**src/rtl/bnn_fc_classifier_pkg.sv**
```systemverilog
// Shared BNN definitions: convolution-stage widths, FC classifier widths and FC FSM state encoding.
package bnn_fc_classifier_pkg;

    // Convolution stage geometry feeding the concatenator
    localparam int CONV_KS   = 3;
    localparam int CONV_CH   = 1;
    localparam int CONV_MAPS = 2;
    localparam int CONV_OUTW = 77;

    // Fully-connected classifier defaults; feature width is CONV_MAPS * CONV_OUTW
    localparam int IL_DEF = CONV_MAPS * CONV_OUTW;
    localparam int NC_DEF = 10;
    localparam int PL_DEF = 8;
    localparam int CL_DEF = 4;

    typedef enum logic [1:0] {
        IDLE  = 2'd0,
        RUN   = 2'd1,
        DRAIN = 2'd2,
        DONE  = 2'd3
    } fcState_t;

endpackage

```
**src/rtl/bnn_fc_classifier_popcount.sv**
```systemverilog
// Combinational XNOR-popcount: number of agreeing bit positions between two binary vectors.
module bnn_popcount #(
    parameter int IL = 154,
    parameter int PL = 8
) (
    input  logic [IL-1:0] iA,
    input  logic [IL-1:0] iB,
    output logic [PL-1:0] oCount
);

    logic [IL-1:0] agree;
    logic [PL-1:0] count;

    // Linear sum is written for clarity; synthesis rebalances it into an adder tree
    always_comb begin
        agree = ~(iA ^ iB);
        count = '0;
        for (int i = 0; i < IL; i++) begin
            count = count + PL'(agree[i]);
        end
    end

    assign oCount = count;

endmodule

```
**src/rtl/bnn_fc_classifier.sv**
```systemverilog
// BNN fully-connected output layer: streams NC weight rows from a synchronous ROM,
// scores each class by XNOR-popcount and reports the argmax (lowest index wins ties).
module bnn_fc_classifier
    import bnn_fc_classifier_pkg::*;
#(
    parameter int IL = IL_DEF,
    parameter int NC = NC_DEF,
    parameter int PL = PL_DEF,
    parameter int CL = CL_DEF
) (
    input  logic          iCLK,
    input  logic          iRST,
    input  logic          iSTART,
    input  logic [IL-1:0] iDATA,
    output logic [CL-1:0] oW_ADDR,
    input  logic [IL-1:0] iWEIGHT,
    output logic [CL-1:0] oCLASS,
    output logic [PL-1:0] oSCORE,
    output logic          oVALID,
    output logic          oBUSY,
    output logic [1:0]    oSTATE
);

    localparam logic [CL-1:0] LAST_CLASS = CL'(NC - 1);

    fcState_t      state;
    logic [CL-1:0] classCnt;
    logic [IL-1:0] featReg;
    logic [PL-1:0] bestScore;
    logic [CL-1:0] bestClass;
    logic          scoreValid;
    logic [CL-1:0] scoreClass;
    logic [PL-1:0] curScore;
    logic [PL-1:0] candScore;
    logic [CL-1:0] candClass;

    bnn_popcount #(
        .IL(IL),
        .PL(PL)
    ) uPopcount (
        .iA    (featReg),
        .iB    (iWEIGHT),
        .oCount(curScore)
    );

    // ROM data lags the address by one cycle, so scoreValid/scoreClass tag the row now on iWEIGHT
    always_comb begin
        candScore = bestScore;
        candClass = bestClass;
        if (scoreValid && ((scoreClass == '0) || (curScore > bestScore))) begin
            candScore = curScore;
            candClass = scoreClass;
        end
    end

    assign oW_ADDR = (state == RUN) ? classCnt : '0;
    assign oSTATE  = state;

    always_ff @(posedge iCLK or negedge iRST) begin
        if (!iRST) begin
            state      <= IDLE;
            classCnt   <= '0;
            featReg    <= '0;
            bestScore  <= '0;
            bestClass  <= '0;
            scoreValid <= 1'b0;
            scoreClass <= '0;
            oCLASS     <= '0;
            oSCORE     <= '0;
            oVALID     <= 1'b0;
            oBUSY      <= 1'b0;
        end else begin
            scoreValid <= (state == RUN);
            scoreClass <= classCnt;
            bestScore  <= candScore;
            bestClass  <= candClass;
            oVALID     <= 1'b0;
            case (state)
                IDLE, DONE: begin
                    if (iSTART) begin
                        featReg  <= iDATA;
                        classCnt <= '0;
                        oBUSY    <= 1'b1;
                        state    <= RUN;
                    end else begin
                        state <= IDLE;
                    end
                end
                RUN: begin
                    if (classCnt == LAST_CLASS) begin
                        classCnt <= '0;
                        state    <= DRAIN;
                    end else begin
                        classCnt <= classCnt + 1'b1;
                    end
                end
                DRAIN: begin
                    // Last class is scored this cycle, so publish the candidate, not the held best
                    oCLASS <= candClass;
                    oSCORE <= candScore;
                    oVALID <= 1'b1;
                    oBUSY  <= 1'b0;
                    state  <= DONE;
                end
                default: begin
                    state <= IDLE;
                end
            endcase
        end
    end

endmodule

```
**config.mk**
```make
export PLATFORM = ihp-sg13g2
export DESIGN_NAME = bnn_fc_classifier
export DESIGN_NICKNAME = d
export VERILOG_FILES = /design/src/rtl/bnn_fc_classifier_pkg.sv /design/src/rtl/bnn_fc_classifier_popcount.sv /design/src/rtl/bnn_fc_classifier.sv
export SDC_FILE = /design/constraint.sdc
export NUM_CORES = 1
export LEC_CHECK = 0
export BUFFER_PORTS_ARGS = -buffer_cell sg13g2_buf_2
export CORE_MARGIN = 18
export CORE_UTILIZATION = 40
export DETAILED_ROUTE_END_ITERATION = 8
export GPL_TIMING_DRIVEN = 0
export PLACE_DENSITY = 0.61
export SLEW_MARGIN = 20
export SYNTH_ARGS = -nofsm -noshare
export SYNTH_HDL_FRONTEND = slang
export SYNTH_SLANG_ARGS = --single-unit
```
**constraint.sdc**
```tcl
create_clock -name iCLK -period 4.3 [get_ports iCLK]
set_input_delay 0.215 -clock iCLK [delete_from_list [all_inputs] [get_ports iCLK]]
set_output_delay 0.215 -clock iCLK [all_outputs]
set_load 0.03 [all_outputs]
```
Yosys cells after proc, flatten, opt, wreduce, memory -nomap -nowiden
Cells that the tools add are included.
{ "classes": {"addsub": 154, "muxes": 12, "reduce_logical": 10, "bitwise": 2, "eq_ne": 6, "n_lt_le_gt_ge": 1} }
{ "ops": {"columns": ["op", "n"], "rows": [
  ["adder 8 x 1 -> 8 bit", 152],
  ["NOT 154 bit", 1],
  ["bitwise XOR 154 bit", 1],
  ["two-way mux 4 bit", 4],
  ["> comparator 8 bit", 1],
  ["two-way mux 8 bit", 1],
  ["one-hot mux 4 bit (2 select lines)", 1],
  ["one-hot mux 2 bit (3 select lines)", 1],
  ["AND reduction 2 bit", 3],
  ["adder 4 x 1 -> 4 bit (second input constant)", 1],
  ["equality test 2 bit (second input constant)", 2],
  ["equality test 4 bit (second input constant)", 1],
  ["logical NOT 4 bit", 1],
  ["nonzero test 2 bit", 2],
  ["two-way mux 1 bit", 3],
  ["adder 1 x 1 -> 2 bit", 1],
  ["equality test 2 x 1 -> 1 bit (second input constant)", 1],
  ["logical NOT 2 bit", 1],
  ["two-way mux 2 bit", 1],
  ["!= test 2 x 1 -> 1 bit (second input constant)", 1],
  ["!= test 2 bit (second input constant)", 1],
  ["one-hot mux 1 bit (2 select lines)", 1],
  ["OR reduction 2 bit", 1],
  ["logical AND 1 bit", 1],
  ["logical OR 1 bit", 1]
]} }
{ "totals": {"in_bits": 311, "out_inout_bits": 20, "register_bits": 191, "word_cells": 196} }

Logic depth before layout (Yosys ltp)
Gate-level depths: netlist of the first run.
{ "logic_depth": {"word_depth": 159, "mapped_depth": 37, "depth_no_buf": 26} }

Cells and area by module
Synthesis of the first run repeated with hierarchy kept, for this count alone.
{ "hier_totals": {"hier_cells": 1901, "hier_area_um2": 29058.3} }
{ "by_module_without_submodules": {"columns": ["module", "seq_area_each_um2", "n_inst", "cells_per_inst", "area_each_um2"], "rows": [
  ["bnn_popcount", 0.0, 1, 1375, 15060.3],
  ["bnn_fc_classifier", 9356.9, 1, 526, 13998.0]
]} }

Worst setup path after synthesis of the first run
Ideal clock, no wire load.
{ "synth_path": {"path_kind": "input -> register", "from": "input iWEIGHT[94]", "to": "register oSCORE[6]", "slack_ns": -0.071, "stages": 32, "path_buffers": 7, "arrival_ns": 4.253, "setup_ns": 0.117, "required_ns": 4.183, "cell_sequence": "xor2_1 -> xnor2_1 -> xnor2_1 -> xor2_1 -> xnor2_1 -> xnor2_1 -> xnor2_1 -> xnor2_1 -> xnor2_1 -> xnor2_1 -> o21ai_1 -> buf_1 -> xor2_1 -> buf_1 -> nand4_1 -> a21o_2 -> nand4_1 -> nand3b_1 -> a21o_1 -> buf_8 -> a221oi_1 -> nor3_1 -> o21ai_1 -> buf_4 -> or2_1 -> buf_4 -> and3_1 -> o21ai_1 -> buf_4 -> buf_16 -> a221oi_1 -> a21o_1"} }
{ "synth_between": {"elab_chain_len": 66} }
{ "synth_lines": {"columns": ["item", "line", "text"], "rows": [
  ["start, declared", "bnn_fc_classifier.sv:16", "input logic [IL-1:0] iWEIGHT,"],
  ["bitwise XOR 154 bit *", "bnn_fc_classifier_popcount.sv:16", "agree = ~(iA ^ iB);"],
  ["NOT 154 bit *", "bnn_fc_classifier_popcount.sv:16", null],
  ["adder 8 x 1 -> 8 bit * (60 in series)", "bnn_fc_classifier_popcount.sv:19", "count = count + PL'(agree[i]);"],
  ["> comparator 8 bit", "bnn_fc_classifier.sv:50", "if (scoreValid && ((scoreClass == '0) || (curScore > bestScore))) begin"],
  ["logical OR 1 bit", "bnn_fc_classifier.sv:50", null],
  ["logical AND 1 bit", "bnn_fc_classifier.sv:50", null],
  ["two-way mux 8 bit *", "bnn_fc_classifier.sv:50", null],
  ["end signal, assigned", "bnn_fc_classifier.sv:100", "oSCORE <= candScore;"],
  ["end, declared", "bnn_fc_classifier.sv:18", "output logic [PL-1:0] oSCORE,"]
]} }
Mark *: on every way between the ends. The rest lies on a longest branch, timed or not.
A chain may end at the register's enable or synchronous reset.

Final worst setup path of the first run
{ "layout_path": {"from": "register featReg[116]", "to": "register oSCORE[6]"} }
{ "layout_between": {"elab_chain_len": 44} }
{ "layout_lines": {"columns": ["item", "line", "text"], "rows": [
  ["start, declared", "bnn_fc_classifier.sv:28", "logic [IL-1:0] featReg;"],
  ["start signal, assigned", "bnn_fc_classifier.sv:81", "featReg <= iDATA;"],
  ["bitwise XOR 154 bit *", "bnn_fc_classifier_popcount.sv:16", null],
  ["NOT 154 bit *", "bnn_fc_classifier_popcount.sv:16", null],
  ["adder 8 x 1 -> 8 bit * (38 in series)", "bnn_fc_classifier_popcount.sv:19", null],
  ["> comparator 8 bit", "bnn_fc_classifier.sv:50", null],
  ["logical OR 1 bit", "bnn_fc_classifier.sv:50", null],
  ["logical AND 1 bit", "bnn_fc_classifier.sv:50", null],
  ["two-way mux 8 bit *", "bnn_fc_classifier.sv:50", null]
]} }
Marked as above.

==> results of run 1 <==
==> sequential cells by signal, summed over array words and instances (netlist names) <==
name / count
scoreClass: 4
oSCORE: 8
bestClass: 4
oSTATE: 2
bestScore: 8
featReg: 154
oVALID: 1
classCnt: 4
scoreValid: 1
oCLASS: 4
oBUSY: 1
==> cell families (layout without fill, tap and decap cells) <==
| group | Yosys count | count (layout) | synth area share (%) |
|---|---|---|---|
| AO/OA/AOI/OAI | 371 | 371 | 13.4 |
| XOR/XNOR | 451 | 451 | 22.7 |
| buffers and inverters | 164 | 1012 | 4.39 |
| flip-flops | 191 | 191 | 32.5 |
| multiplexers | 169 | 169 | 10.7 |
| AND/OR/NAND/NOR | 526 | 526 | 16.3 |
==> synthesized netlist by cell type (all sizes together) <==
library cell	count	area (um^2)
a21o	70	891
a21oi	109	1000
a221oi	31	450
a22oi	31	336
and2	47	426
and3	15	191
and4	19	276
buf	133	1090
dfrbpq	191	9360
inv	31	169
mux2	169	3070
nand2	131	954
nand2b	21	191
nand3	54	490
nand3b	2	25.4
nand4	36	392
nor2	94	686
nor2b	12	109
nor3	23	209
nor4	5	54.4
o21ai	130	1180
or2	47	426
or3	18	229
or4	2	29.0
xnor2	333	4830
xor2	118	1710
==> worst min path at each step <==
stage,from,endpoint
floorplan,classCnt[0],scoreClass[0]
global placement,classCnt[1],scoreClass[1]
detailed placement,classCnt[1],scoreClass[1]
CTS,iDATA[30],featReg[30]
global route,iDATA[8],featReg[8]
finish,iDATA[8],featReg[8]
==> cell usage in the layout (no fill, tap or decap), types with 69 or more instances in the layout <==
cell type | Yosys | final
o21ai_1 | 130 | 130
dfrbpq_1 | 191 | 187
xor2_1 | 118 | 118
nor2_1 | 93 | 91
mux2_1 | 169 | 168
dlygate4sd3_1 | 0 | 154
xnor2_1 | 333 | 333
a21o_1 | 69 | 69
buf_1 | 121 | 363
buf_2 | 3 | 390
nand2_1 | 130 | 127
a21oi_1 | 107 | 91
==> cell type report <==
class                      count  area, um^2
inverter                      31         169
sequential                   191        9360
clock buffer                  49        1500
fill                        3937       32300
buffer                       117        1010
clock inverter                 1        5.44
multi-input combinational   1517       18300
timing repair buffer         814        8280
==> worst max-delay path, delay by kind of cell, from the launching register on <==
kind,cells,cell delay (ps)
mux,1,200
flops,1,190
buf+inv,13,1230
simple gates,7,890
xor+xnor,4,600
compound gates,13,1500
==> per-layer routing <==
layer,vias up,global-route usage [%]
Metal5,-,0
Metal1,8260,-
Metal4,2,0.442
Metal3,419,16.3
Metal2,7346,26.0
==> repair_timing <==
action | CTS | global route
endpoints found under the hold margin | 146 | 8
hold buffers | 146 | 8
pin swaps | 193 | 90
gates resized for setup | 66 | 24
setup buffers | 220 | 49
endpoints found under the setup margin | 24 | 24
==> stage by stage <==
step | util (%) | std cells
after floorplan | - | 1872
after CTS | 53.7 | 2668
final | 54.5 | 2720
after global routing | 54.5 | 2720
after detailed placement | 45.5 | 2269
after global placement | 44.8 | 2202
==> results.cfg, run 1 <==
[outcome]
status = finished with violations
violations = max-fanout violations, negative setup slack

[cts]
htree_levels = 5
cts.clk_slew.worst_paths_ps = 30
cts_tree = built
cts_root_buf = buf_8
clk_latency_ps = 390
clock-sinks = 191
cts_buffer_depth = 3
cts_buffers = 49

[placement]
gp_congestion = 0.587
dp_hpwl_mm = 58.4
dpl-instance-area_um2 = 32300
portBuffers = 330
post-place-ws_ps = -1360

[logic_synthesis]
synth_seq_area_share_pct = 32.5
yosys_warnings = 1
syn_area_um2 = 28800
synthesis.nets = 2183
synth.avg_cell_area_um2 = 15.4
synth.distinct_cells = 34
syn-instance-count = 1872
ys_ff_latch = 191

[worst_setup_path]
worstPathRequired_ps = 4560
slowest_stage = and4_1
cpPeakStageDelay_ps = 210
cp_max_fo = 8
cp-endpoint = oSCORE[6]
startpoint_type = flop
worstReg2RegStart = featReg[116]
end_kind = flop
r2r_cells = 38
cp.arrival_ps = 4990
critical_path_class = flop to flop
r2r-end = oSCORE[6]
r2r_slack_ps = -430
cp-startpoint = featReg[116]

[routing]
drt-pass1-iter-count = 5
metal2_length_mm = 40.3
wl_metal3_mm = 32.8
remaining_drc_errors = 0
vias_per_cell = 5.89
route.vias.total = 16027
dr.first_iter.drc_count = 910
ant_nets = 0
avgRoutedWirePerCell_um = 28.0
dr_wl_metal4_mm = 3.13
highest_layer = Metal5
wirelength_mm = 76.2

[finish]
n_antenna_cell = 0
drive_above_1_share_pct = 18.3
finalInstanceArea_um2 = 38600
syn_to_final_growth_pct = 34.2
nets = 3032

[global_routing]
antenna_found_initial = 0
grtUsageTotal_pct = 10.4
grt_pass1_wl_mm = 113
grt_pass1_vias = 15952
grt_max_degree = 17
overflow = 0

[floorplan]
core_area_um2 = 70900
row_count = 70
die_w_um = 304
start_util_pct = 40.6
ios = 331
taps = 0
die_h_um = 304
dieArea_um2 = 92500

[timing]
tightest_slew_ps = 420
period_minus_slack_ps = 4730
slew-limit-headroom_pct = 83.3
finalHoldWorstSlack_ps = 64.3
drv_fanout = 1
setup_viol = 24
final_max_slew_viol_count = 0
fin_ws_ps = -430
hold_violations = 0
rsz0062_at_grt = yes
fin_crit_sh_pct = 110
fmax_mhz = 211
finClkSkew_ps = 7.20
tns_ps = -8490

[worst_hold_path]
hold_path.class = primary input to flop
hold_path_depth = 2

[run]
maxCapViolations = 0
Power of run 1 is left out: the tool's default activity adds up to more than one toggle a clock period on the data nets, which glitch-free logic cannot reach.
==> run 2, diff against run 1 <==
--- a/config.mk
+++ b/config.mk
@@ -14,4 +14,5 @@
 export SLEW_MARGIN = 20
 export SYNTH_ARGS = -nofsm -noshare
 export SYNTH_HDL_FRONTEND = slang
+export SYNTH_HIERARCHICAL = 1
 export SYNTH_SLANG_ARGS = --single-unit
==> run 2 against run 1 <==
Net effect: the run still ends with max-fanout violations, negative setup slack unresolved; synthesized cell count is 1.5% higher; synthesized area rose by 0.98%; die area is 0.87% higher; register-to-register slack got worse by 230 ps; design area decreased by 0.11%; worst setup slack worse by 230 ps; worst hold slack got worse by 20 ps; clock-buffer cell count unchanged; via count is 1.2% lower; critical path depth stayed put; clock skew rose by 22 ps; flip-flop and latch count is the same; largest cell class unchanged.
==> results.cfg, run 2 <==
[routing]
avgRoutedWirePerCell_um = 27.0
ant_nets = 0
route.vias.total = 15831
remaining_drc_errors = 0
drt-pass1-iter-count = 5
vias_per_cell = 5.83
wirelength_mm = 73.4
dr.first_iter.drc_count = 829

[floorplan]
dieArea_um2 = 93400
die_h_um = 306
row_count = 71
die_w_um = 306
core_area_um2 = 72300
ios = 331
taps = 0
start_util_pct = 40.2

[logic_synthesis]
synth_largest_area_cell = dfrbpq_1
synthesis.nets = 2212
synth.avg_cell_area_um2 = 15.3
ys_ff_latch = 191
synth_top_area_share_pct = 32.2
synth.distinct_cells = 35
synth.most_common_cell = xnor2_1
synth_xor_area_share_pct = 21.9
synth_comb_area_leader = XOR/XNOR gates
syn-instance-count = 1901
yosys_warnings = 4
synth_flop_cell = dfrbpq_1
syn_area_um2 = 29100
synth-compound-area-share_pct = 11.9
synth_mux_area_share_pct = 11.7
synth-simple-area-share_pct = 18.5
synth.top_cells.by_area = dfrbpq_1 (32%), xnor2_1 (16%), mux2_1 (12%)
netlist_top_cells_count = xnor2_1 (316), dfrbpq_1 (191), mux2_1 (187)
synth_seq_area_share_pct = 32.2

[timing]
period_minus_slack_ps = 4960
drv_fanout = 1
finClkSkew_ps = 29.0
fin_ws_ps = -658
slew-limit-headroom_pct = 83.0
fmax_mhz = 202
hold_violations = 0
rsz0062_at_grt = yes
tightest_slew_ps = 426
setup_viol = 24
fin_crit_sh_pct = 115
final_max_slew_viol_count = 0

[worst_setup_path]
slowest_stage = xor2_1
end_kind = flop
cpPeakStageDelay_ps = 210
critical_path_class = flop to flop
cp.arrival_ps = 5240
startpoint_type = flop
cp_common_cell = xnor2_1
worstPathRequired_ps = 4580
critical-path-top-delay-family = XOR/XNOR gates
cp_max_fo = 8
cp_num_buf_inv = 9

[global_routing]
grtUsageTotal_pct = 10.0
grt_pass1_wl_mm = 110
grt_max_degree = 17
grt_pass1_vias = 16005
antenna_found_initial = 0
overflow = 0

[run]
maxCapViolations = 0

[cts]
cts_root_buf = buf_8
cts_buffer_depth = 3
clk_latency_ps = 410
clock-sinks = 191
htree_levels = 5
cts.clk_slew.worst_paths_ps = 30
cts_buffers = 49
cts_tree = built

[placement]
portBuffers = 330
dpl-instance-area_um2 = 32500
placed_cells = 2295
dp_hpwl_mm = 56.8
gp_congestion = 0.577

[finish]
final_common_cell = buf_2
regMostFlops = featReg
syn_to_final_growth_pct = 32.7
n_antenna_cell = 0
reg_top3 = featReg (154), bestScore (8), oSCORE (8)
fillCellCount = 4027
final_cell_mix = buf_2 (386), xnor2_1 (316), buf_1 (311), dfrbpq_1 (188), mux2_1 (187)
drive_above_1_share_pct = 18.6
finalInstanceArea_um2 = 38600
final_cells = 2717
nets = 3029
largest_reg_flops = 154

[worst_hold_path]
hold_path.class = primary input to flop

[outcome]
status = finished with violations
violations = max-fanout violations, negative setup slack
run 2: path summary, 6_finish.rpt:
kind	slack, ps	startpoint	depth (start not counted)	to
max in group asynchronous	3170	iRST	5	featReg[105]
setup / recovery	-660	featReg[20]	38	bestScore[1]
setup reg to reg	-660	featReg[20]	38	bestScore[1]
hold / removal	40	iDATA[94]	2	featReg[94]
min in group asynchronous	480	iRST	3	featReg[95]
hold reg to reg	210	classCnt[0]	0	scoreClass[0]
run 2: kinds of logic after synthesis:
logic type      count (synthesis)
xor+xnor                      438
simple gates                  608
flops                         191
compound gates                334
buf+inv                       143
mux                           187
run 2: layout make-up:
class	instances	area, um^2	area share (%)
repair buffers	773	7860	20.4
clock inverters	1	5.44	0.0141
clock buffers	49	1500	3.90
multi-input cells	1567	18700	48.5
flip-flops and latches	191	9360	24.3
plain buffers	103	954	2.47
inverters	33	180	0.466
run 2: through the flow:
stage	setup TNS [ps]	setup WS, ps	util (%)	hold slack, ps
6_report	-15050	-658	53.4	44.1
2_1_floorplan	-657	-66.3	-	191
3_5_place_dp	-27730	-1310	45.0	204
5_1_grt	-23730	-1010	53.4	19.2
3_3_place_gp	-21110	-919	44.4	195
4_1_cts	-11700	-518	52.5	0.0331
run 2: per-layer routing:
| layer | global-route usage (%) | routed length (um) |
|---|---|---|
| Metal5 | 0 | 7 |
| Metal4 | 0.219 | 2050 |
| Metal3 | 16.1 | 32200 |
| Metal2 | 24.6 | 39100 |
run 2: timing repair:
action,4_1_cts,5_1_grt
resized for setup,43,16
hold buffers,146,7
setup buffers,161,67
pin swaps,120,93
endpoints found under the hold margin,146,7
endpoints found under the setup margin,24,24
Power of run 2 is left out for the same reason.
